<file path="src/rtl/i2c_bus_arbiter.sv">
// Round-robin arbiter that shares one byte-level I2C engine among NUM_REQ clients.
// The owner keeps the bus from START to STOP; each instruction is watchdog-limited.
module i2c_bus_arbiter #(
  parameter int unsigned NUM_REQ        = 4,
  parameter int unsigned TIMEOUT_CYCLES = 8192
) (
  input  logic                   clk,
  input  logic                   rst,
  input  logic [NUM_REQ-1:0]     req,
  input  logic [NUM_REQ-1:0]     cmd_en,
  input  logic [2*NUM_REQ-1:0]   cmd_instr,
  input  logic [8*NUM_REQ-1:0]   cmd_byte,
  output logic [NUM_REQ-1:0]     grant,
  output logic [NUM_REQ-1:0]     done,
  output logic                   err,
  output logic [7:0]             rx_byte,
  output logic [1:0]             i2cInstruction,
  output logic                   i2cEnable,
  output logic [7:0]             i2cByteToSend,
  input  logic [7:0]             i2cByteReceived,
  input  logic                   i2cComplete
);

  localparam int unsigned IdxW = (NUM_REQ > 1) ? $clog2(NUM_REQ) : 1;
  localparam int unsigned CntW = $clog2(TIMEOUT_CYCLES) + 1;

  localparam logic [IdxW-1:0]    LastInit = IdxW'(NUM_REQ - 1);
  localparam logic [CntW-1:0]    WdLimit  = CntW'(TIMEOUT_CYCLES - 1);
  localparam logic [NUM_REQ-1:0] OneHot0  = NUM_REQ'(1);

  typedef enum logic [1:0] {
    StIdle,
    StOwned,
    StBusy,
    StWaitEnLow
  } stateT;

  stateT           state;
  logic [IdxW-1:0] owner;
  logic [IdxW-1:0] last;
  logic            started;
  logic [CntW-1:0] wdCount;

  logic [IdxW-1:0] pick;
  logic            ownEn;
  logic            ownReq;
  logic [1:0]      ownInstr;
  logic [7:0]      ownByte;

  // Scan from farthest to nearest so the first requester after `last` wins.
  always_comb begin
    pick = last;
    for (int k = int'(NUM_REQ); k > 0; k--) begin
      logic [IdxW-1:0] cand;
      cand = IdxW'((int'(last) + k) % int'(NUM_REQ));
      if (req[cand]) begin
        pick = cand;
      end
    end
  end

  assign ownEn    = cmd_en[owner];
  assign ownReq   = req[owner];
  assign ownInstr = cmd_instr[{owner, 1'b0} +: 2];
  assign ownByte  = cmd_byte[{owner, 3'b000} +: 8];

  always_ff @(posedge clk or posedge rst) begin
    if (rst) begin
      state          <= StIdle;
      owner          <= '0;
      last           <= LastInit;
      started        <= 1'b0;
      wdCount        <= '0;
      grant          <= '0;
      done           <= '0;
      err            <= 1'b0;
      rx_byte        <= '0;
      i2cInstruction <= '0;
      i2cEnable      <= 1'b0;
      i2cByteToSend  <= '0;
    end else begin
      done <= '0;
      err  <= 1'b0;
      case (state)
        StIdle: begin
          if (|req) begin
            owner <= pick;
            last  <= pick;
            grant <= OneHot0 << pick;
            state <= StOwned;
          end
        end
        StOwned: begin
          if (ownEn) begin
            i2cInstruction <= ownInstr;
            i2cByteToSend  <= ownByte;
            i2cEnable      <= 1'b1;
            started        <= 1'b0;
            wdCount        <= '0;
            state          <= StBusy;
          end else if (!ownReq) begin
            grant <= '0;
            state <= StIdle;
          end
        end
        StBusy: begin
          // A complete that is still high from the previous op does not count until it has dropped.
          if (!i2cComplete) begin
            started <= 1'b1;
          end
          if (started && i2cComplete) begin
            i2cEnable <= 1'b0;
            rx_byte   <= i2cByteReceived;
            done      <= OneHot0 << owner;
            state     <= StWaitEnLow;
          end else if (wdCount == WdLimit) begin
            i2cEnable <= 1'b0;
            done      <= OneHot0 << owner;
            err       <= 1'b1;
            grant     <= '0;
            state     <= StIdle;
          end else begin
            wdCount <= wdCount + 1'b1;
          end
        end
        StWaitEnLow: begin
          if (!ownEn) begin
            state <= StOwned;
          end
        end
        default: state <= StIdle;
      endcase
    end
  end

endmodule

</file>
<file path="config.mk">
export PLATFORM = ihp-sg13g2
export DESIGN_NAME = i2c_bus_arbiter
export DESIGN_NICKNAME = d
export VERILOG_FILES = /design/src/rtl/i2c_bus_arbiter.sv
export SDC_FILE = /design/constraint.sdc
export NUM_CORES = 1
export LEC_CHECK = 0
export ABC_AREA = 0
export ABC_CLOCK_PERIOD_IN_PS = 1550
export BUFFER_PORTS_ARGS = -buffer_cell sg13g2_buf_1
export CORE_MARGIN = 25
export CORE_UTILIZATION = 25
export DETAILED_ROUTE_END_ITERATION = 16
export PLACE_DENSITY = 0.46
export SYNTH_ARGS = -nofsm -noshare
export SYNTH_HDL_FRONTEND = slang
export SYNTH_SLANG_ARGS = --single-unit
</file>
<file path="constraint.sdc">
create_clock -name clk -period 1.55 [get_ports clk]
set_input_delay 0.31 -clock clk [delete_from_list [all_inputs] [get_ports clk]]
set_output_delay 0.31 -clock clk [all_outputs]
set_load 0.1 [all_outputs]
</file>
==> results of run 1 <==
cells in the mapped netlist:
cell,n
dfrbpq_1,49
mux2_1,25
nor2_1,16
a21oi_1,15
mux4_1,12
nor3_1,12
nor4_1,11
o21ai_1,11
inv_1,10
nand2_1,9
nand3_1,7
a22oi_1,6
and2_1,6
nor2b_1,6
buf_2,5
or2_1,5
a21o_1,4
nand2b_1,4
buf_1,3
buf_4,3
xor2_1,3
nand4_1,2
and3_1,1
and4_1,1
buf_16,1
nand2_2,1
nand3b_1,1
nor2b_2,1
xnor2_1,1
flip-flops by register name, indices dropped and copies added, names as in the netlist, 2 cells and up:
register and count:
wdCount 14, i2cByteToSend 8, rx_byte 8, done 4, grant 4, i2cInstruction 2
last 2, owner 2, state 2
cell type report:
type	count	area, µm²	area share
repair buffers	110	802	0.146
clock inverters	7	38.1	0.00693
clock buffers	9	131	0.0238
multi-input cells	160	2070	0.377
flip-flops and latches	49	2400	0.437
inverters	10	54.4	0.00990
power breakdown:
part | internal [mW] | switching [mW]
combinational | 0.861 | 1.63
sequential | 2.32 | 0.193
clock | 0.228 | 0.289
total | 3.41 | 2.12
per-layer routing:
metal   part of all wire  vias to the layer above
Metal1                 -                     1114
Metal2              0.52                      920
Metal3              0.47                       10
Metal4            0.0011                        2
Metal5           0.00038                        -
worst paths after layout:
check	slack [ps]	start	end	cells after the start
setup / recovery	210	owner[1]	i2cByteToSend[2]	4
hold / removal	260	i2cByteReceived[1]	rx_byte[1]	2
setup reg to reg	210	owner[1]	i2cByteToSend[2]	4
hold reg to reg	290	wdCount[13]	wdCount[13]	2
max in group asynchronous	750	rst	i2cByteToSend[7]	4
min in group asynchronous	520	rst	err	3
kinds of logic after synthesis:
group | count (synthesis)
flops | 49
buf+inv | 22
mux | 37
simple gates | 83
compound gates | 36
xor+xnor | 4
stage by stage:
stage | utilization | instances | total power [mW] | cell area (µm²)
2_1_floorplan | - | 231 | 4.65 | 4680
4_1_cts | 0.305 | 345 | 5.59 | 5500
5_1_grt | 0.305 | 345 | 5.83 | 5500
6_report | 0.305 | 345 | 5.52 | 5500
3_3_place_gp | 0.295 | 329 | 5.06 | 5330
3_5_place_dp | 0.295 | 329 | 5.08 | 5330
==> results.yml, run 1 <==
timing:
  holdWs_ps: 260
  rsz0062_at_grt: "false"
  fin_ws_ps: 209
  slew_headroom: 0.821
  layout_min_cycle_time_ps: 1340
  setup_viol_count_final: 0
  slew_violations: 0
  tightest_slew_ps: 449
  finalHoldViolCount: 0
  timing.fmax_ghz: 0.746
  finalCritPeriodShare: 0.865
  drv_fanout: 0
  finClkSkew_ps: 6.69
  fin_tns_setup_ps: 0
global_routing:
  metal4_usage: 0
  antenna_found_initial: 0
  grt_pass1_wl_mm: 15.6
  metal3_usage: 0.0714
  grt_max_degree: 9
  grt_use_metal2: 0.0974
  grt.total_usage: 0.0415
  gr-total-overflow: 0
  grt-busiest-layer: "Metal2"
  grt_pass1_vias: 2224
layout:
  num-nets-final: 399
  layout_common_cells: "buf_1, dfrbpq_1, mux2_1, inv_1, nor2_1"
  drive_gt1_frac: 0.0377
  num-fill-cells: 1220
  layout_commonest_cell: "buf_1"
  syn2layout_area_growth_pct: 17.4
  antennaDiodeCount: 0
clock_tree:
  ctsHtreeMaxLevel: 3
  clk_latency_ps: 240
  hold_buffers: 0
  cts.sinks: 49
  path_clk_slew_ps: 50
  post_cts_resized: 0
  cts_made_buffers: 9
  cts_setup_buffers: 0
  clk_path_buf_depth: 2
  cts_root_buf: "buf_4"
  cts_tree: "built"
worst_setup_path:
  critPathLaunchType: "flip-flop"
  critPathMaxFanout: 8
  cp-end-kind: "flip-flop"
  cpPeakStageDelay_ps: 350
  worstPathRequired_ps: 1670
  crit_family: "buffers and inverters"
  worstPathCellList: "buf_1 > buf_1 > mux4_1 > mux2_1"
  slowest_stage: "buf_1"
  critPathBufInv: 2
  cpMostUsedCell: "buf_1"
  arrival_ps: 1460
  crit_type: "flip-flop to flip-flop"
power:
  powerDensity_nw_per_um2: 1010
  irDropWorstVdd_uv: 5760
  p_leak_nw: 801
synthesis:
  yosysTopAreaCellShare: 0.513
  syn_avg_cell_area_um2: 20.3
  yosys.area.top_type: "dfrbpq_1"
  synthesis.instances: 231
  synth_area_um2: 4680
  yosysWarnings: 1
  synth_simple_gate_area_share: 0.160
  synth_xor_area_frac: 0.0124
  yosys-top-cells-area: "dfrbpq_1, mux4_1, mux2_1, a21oi_1, nor4_1"
  synthMuxAreaShare: 0.195
  syn_nets: 290
  synth_seq_area_share: 0.513
  synth_compound_area_frac: 0.0751
  synth_seq_cells: 49
  synth_comb_area_leader: "multiplexers"
  synthDistinctLibCells: 29
routing:
  vias: 2046
  ant_nets: 0
  wl_metal2_mm: 5.48
  route.detailed.drc: 0
  wl_metal3_mm: 4.97
  wl_metal4_um: 11
  drtIter0Drc: 55
  avgRoutedWirePerCell_um: 30.3
  avgViaCountPerCell: 5.93
  drtPass1Iterations: 4
  routed_wl_mm: 10.5
floorplan:
  num_rows: 35
  die_area_um2: 34900
  die_h_um: 187
  io_pins: 87
  taps: 0
  start_util: 0.260
  die_w_um: 187
  core_um2: 18000
placed_design:
  pre_cts_slack_ps: 111
  port_buffers: 86
  dpl.hpwl_mm: 8.58
  globalplace.congestion: 0.527
job:
  maxCapViolCount: 0
min_path:
  holdCritPathClass: "input pin to flip-flop"
run_status:
  status: "completed"
No activity file was read; power rests on OpenSTA's default activity.
==> inputs of run 2 (changes only) <==
Settings changed: MAX_ROUTING_LAYER from default to Metal4.
==> results.yml, run 2 (synthesis gave the netlist of run 1 again) <==
clock_tree:
  cts.sinks: 49
  cts_tree: "built"
  clk_path_buf_depth: 2
  clk_latency_ps: 230
  hold_buffers: 0
  post_cts_resized: 0
  cts_made_buffers: 9
  cts_setup_buffers: 0
  ctsHtreeMaxLevel: 3
  path_clk_slew_ps: 50
  cts_root_buf: "buf_4"
worst_setup_path:
  critPathMaxFanout: 8
  worstPathCellList: "buf_1 > buf_1 > mux4_1 > mux2_1"
  worstPathRequired_ps: 1670
  cpMostUsedCell: "buf_1"
  cpPeakStageDelay_ps: 350
  arrival_ps: 1460
  cp-end-kind: "flip-flop"
  critPathLaunchType: "flip-flop"
  crit_type: "flip-flop to flip-flop"
  slowest_stage: "buf_1"
floorplan:
  num_rows: 35
  start_util: 0.260
  die_h_um: 187
  io_pins: 87
  die_w_um: 187
  die_area_um2: 34900
  taps: 0
  core_um2: 18000
placed_design:
  dp_cells: 329
  port_buffers: 86
  globalplace.congestion: 0.653
  dpl.hpwl_mm: 8.58
layout:
  syn2layout_area_growth_pct: 17.4
  largest_reg_flops: 14
  antennaDiodeCount: 0
  regMostFlops: "wdCount"
  seq_area_um2: 2400
  fin_util: 0.305
  layout_commonest_cell: "buf_1"
  layout.cells.non_filler: 345
  largest_registers: "wdCount x14, i2cByteToSend x8, rx_byte x8"
  multiInputGateArea_um2: 2070
  layout_common_cells: "buf_1, dfrbpq_1, mux2_1, inv_1, nor2_1"
  drive_gt1_frac: 0.0377
  num-nets-final: 399
  num-fill-cells: 1220
global_routing:
  grt_pass1_wl_mm: 15.6
  grt_max_degree: 9
  grt_pass1_vias: 2239
  gr-total-overflow: 0
  grt.total_usage: 0.0574
  antenna_found_initial: 0
timing:
  setup_viol_count_final: 0
  fin_tns_setup_ps: 0
  finalCritPeriodShare: 0.865
  finalHoldViolCount: 0
  tightest_slew_ps: 452
  slew_violations: 0
  holdWs_ps: 263
  slew_headroom: 0.820
  finClkSkew_ps: 6.68
  timing.fmax_ghz: 0.746
  drv_fanout: 0
  rsz0062_at_grt: "false"
  layout_min_cycle_time_ps: 1340
power:
  powerDensity_nw_per_um2: 1000
  p_leak_nw: 801
  irDropWorstVdd_uv: 5750
routing:
  drtIter0Drc: 58
  route.detailed.drc: 0
  ant_nets: 0
  routed_wl_mm: 10.5
  avgRoutedWirePerCell_um: 30.3
  avgViaCountPerCell: 5.90
  drtPass1Iterations: 4
  vias: 2034
run_status:
  status: "completed"
job:
  maxCapViolCount: 0
min_path:
  holdCritPathClass: "input pin to flip-flop"
## run 2: critical path: cells and delay by family, from the launching register on
kind	cells	cell delay (ps)
muxes	2	430
DFF	1	220
buffers and inverters	2	580
## run 2: cell type report
| class | instances | area share |
|---|---|---|
| clock inverters | 7 | 0.00693 |
| repair buffers | 110 | 0.146 |
| multi-input cells | 160 | 0.377 |
| inverters | 10 | 0.00990 |
| flip-flops and latches | 49 | 0.437 |
| clock buffers | 9 | 0.0238 |
## run 2: worst paths after layout
path	start	endpoint	slack, ps	depth (start not counted)
min in group asynchronous	rst	err	520	3
max	owner[1]	i2cByteToSend[2]	210	4
min reg2reg	wdCount[13]	wdCount[13]	290	2
max reg2reg	owner[1]	i2cByteToSend[2]	210	4
min	i2cByteReceived[1]	rx_byte[1]	260	2
max in group asynchronous	rst	i2cByteToSend[3]	760	4
## run 2: layer usage
| layer | vias to the layer above | routed length (µm) | GRT usage |
|---|---|---|---|
| Metal4 | 0 | 13 | 0 |
| Metal3 | 8 | 4920 | 0.0716 |
| Metal1 | 1114 | - | - |
| Metal2 | 912 | 5520 | 0.0966 |
| Metal5 | - | 0 | - |
## run 2: through the flow
stage | total power, mW | setup slack (ps) | cell area (µm²)
5_1_grt | 5.83 | 82.2 | 5500
3_3_place_gp | 5.06 | 134 | 5330
2_1_floorplan | 4.65 | 175 | 4680
4_1_cts | 5.59 | 177 | 5500
6_report | 5.52 | 209 | 5500
3_5_place_dp | 5.08 | 111 | 5330
## run 2: power breakdown
part           switching, mW  internal, mW
clock network          0.285         0.228
logic                   1.64         0.861
registers              0.194          2.32
==> inputs of run 3 (changes only) <==
Settings changed: ABC_CLOCK_PERIOD_IN_PS 1550 to 1600.
Clock period 1.55 ns to 1.6 ns, I/O delays scaled along.
==> results.yml, run 3 (synthesis gave the netlist of run 1 again) <==
timing:
  slew_violations: 0
  tightest_slew_ps: 449
  finClkSkew_ps: 7.96
  layout_min_cycle_time_ps: 1340
  finalCritPeriodShare: 0.834
  finalHoldViolCount: 0
  holdWs_ps: 272
  drv_fanout: 0
  setup_viol_count_final: 0
  rsz0062_at_grt: "false"
  fin_ws_ps: 265
  fin_tns_setup_ps: 0
  timing.fmax_ghz: 0.749
  slew_headroom: 0.821
routing:
  wl_metal2_mm: 5.41
  ant_nets: 0
  route.detailed.drc: 0
  drtPass1Iterations: 4
  wl_metal4_um: 7
  avgRoutedWirePerCell_um: 30.1
  wl_metal3_mm: 4.91
  routed_wl_mm: 10.3
  drtIter0Drc: 94
  vias: 2052
  avgViaCountPerCell: 5.98
clock_tree:
  cts.sinks: 49
  ctsHtreeMaxLevel: 3
  clk_latency_ps: 240
  cts_setup_buffers: 0
  path_clk_slew_ps: 50
  clk_path_buf_depth: 2
  post_cts_resized: 0
  cts_made_buffers: 9
  hold_buffers: 0
  cts_root_buf: "buf_4"
  cts_tree: "built"
placed_design:
  pre_cts_slack_ps: 138
  globalplace.congestion: 0.654
  dp_cells: 327
  dpl.hpwl_mm: 8.53
  port_buffers: 86
min_path:
  hold-path-cell-count: 2
  holdCritPathClass: "input pin to flip-flop"
layout:
  largest_registers: "wdCount x14, i2cByteToSend x8, rx_byte x8"
  layout_commonest_cell: "buf_1"
  largest_reg_flops: 14
  layout_common_cells: "buf_1, dfrbpq_1, mux2_1, inv_1, nor2_1"
  syn2layout_area_growth_pct: 17.4
  antennaDiodeCount: 0
  drive_gt1_frac: 0.0408
  regMostFlops: "wdCount"
  layout.cells.non_filler: 343
  num-nets-final: 397
floorplan:
  io_pins: 87
  start_util: 0.260
  taps: 0
  die_h_um: 187
  die_area_um2: 34900
  core_um2: 18000
  die_w_um: 187
  num_rows: 35
worst_setup_path:
  cp-end-kind: "flip-flop"
  worstPathCellList: "buf_1 > buf_1 > mux4_1 > mux2_1"
  ff2ff_path_depth: 4
  crit_type: "flip-flop to flip-flop"
  arrival_ps: 1460
  critPathLaunchType: "flip-flop"
  slowest_stage: "buf_1"
  critPathMaxFanout: 8
  worstPathRequired_ps: 1720
  reg2reg_slack_ps: 260
  cpPeakStageDelay_ps: 340
  cpMostUsedCell: "buf_1"
run_status:
  status: "completed"
global_routing:
  grt_pass1_wl_mm: 15.6
  gr-total-overflow: 0
  antenna_found_initial: 0
  grt_pass1_vias: 2216
  grt.total_usage: 0.0572
  grt_max_degree: 9
power:
  cellInternalPower_mw: 3.30
  pwr-share-comb: 0.452
  swShare: 0.383
  p_leak_nw: 801
  powerDensity_nw_per_um2: 974
  p_switching_mw: 2.05
  power.total_mw: 5.35
  seq_power_share: 0.454
  irDropWorstVdd_uv: 9220
  power.share.clock: 0.094
job:
  maxCapViolCount: 0
-- run 3: changes by cell type in the layout (fill, tap and decap cells not counted), sizes merged --
cell	change
buf	-2
-- run 3: path summary, 6_finish.rpt --
check,startpoint,to
max,owner[1],i2cByteToSend[7]
min,i2cByteReceived[0],rx_byte[0]
max reg2reg,owner[1],i2cByteToSend[7]
min reg2reg,wdCount[13],wdCount[13]
max in group asynchronous,rst,grant[3]
min in group asynchronous,rst,wdCount[5]
-- run 3: cell type report --
type / instances / area (µm²)
Sequential cell: 49 / 2400
Fill cell: 1225 / 12500
Clock buffer: 9 / 131
Clock inverter: 7 / 38.1
Inverter: 10 / 54.4
Multi-Input combinational cell: 160 / 2070
Timing Repair Buffer: 108 / 804
-- run 3: power groups by stage --
stage / Clock (mW) / Sequential, mW / Combinational (mW)
floorplan: 0 / 3.30 / 1.20
global route: 0.574 / 2.48 / 2.59
detailed placement: 0 / 2.45 / 2.45
finish: 0.504 / 2.43 / 2.42
global placement: 0 / 2.45 / 2.44
CTS: 0.528 / 2.43 / 2.45
-- run 3: per-layer routing --
metal | share of wire | global-route usage
Metal4 | 0.00068 | 0
Metal2 | 0.52 | 0.0975
Metal5 | 0 | -
Metal3 | 0.48 | 0.0703
-- run 3: through the flow --
| step | cell area (µm²) | util |
|---|---|---|
| CTS | 5500 | 0.305 |
| floorplan | 4680 | - |
| detailed placement | 5330 | 0.295 |
| global placement | 5330 | 0.295 |
| global route | 5500 | 0.305 |
| finish | 5500 | 0.305 |
-- run 3: worst max-delay path, delay by kind of cell (launching register included) --
| kind | cells | cell delay (ps) |
|---|---|---|
| DFF | 1 | 220 |
| buffers and inverters | 2 | 570 |
| muxes | 2 | 430 |
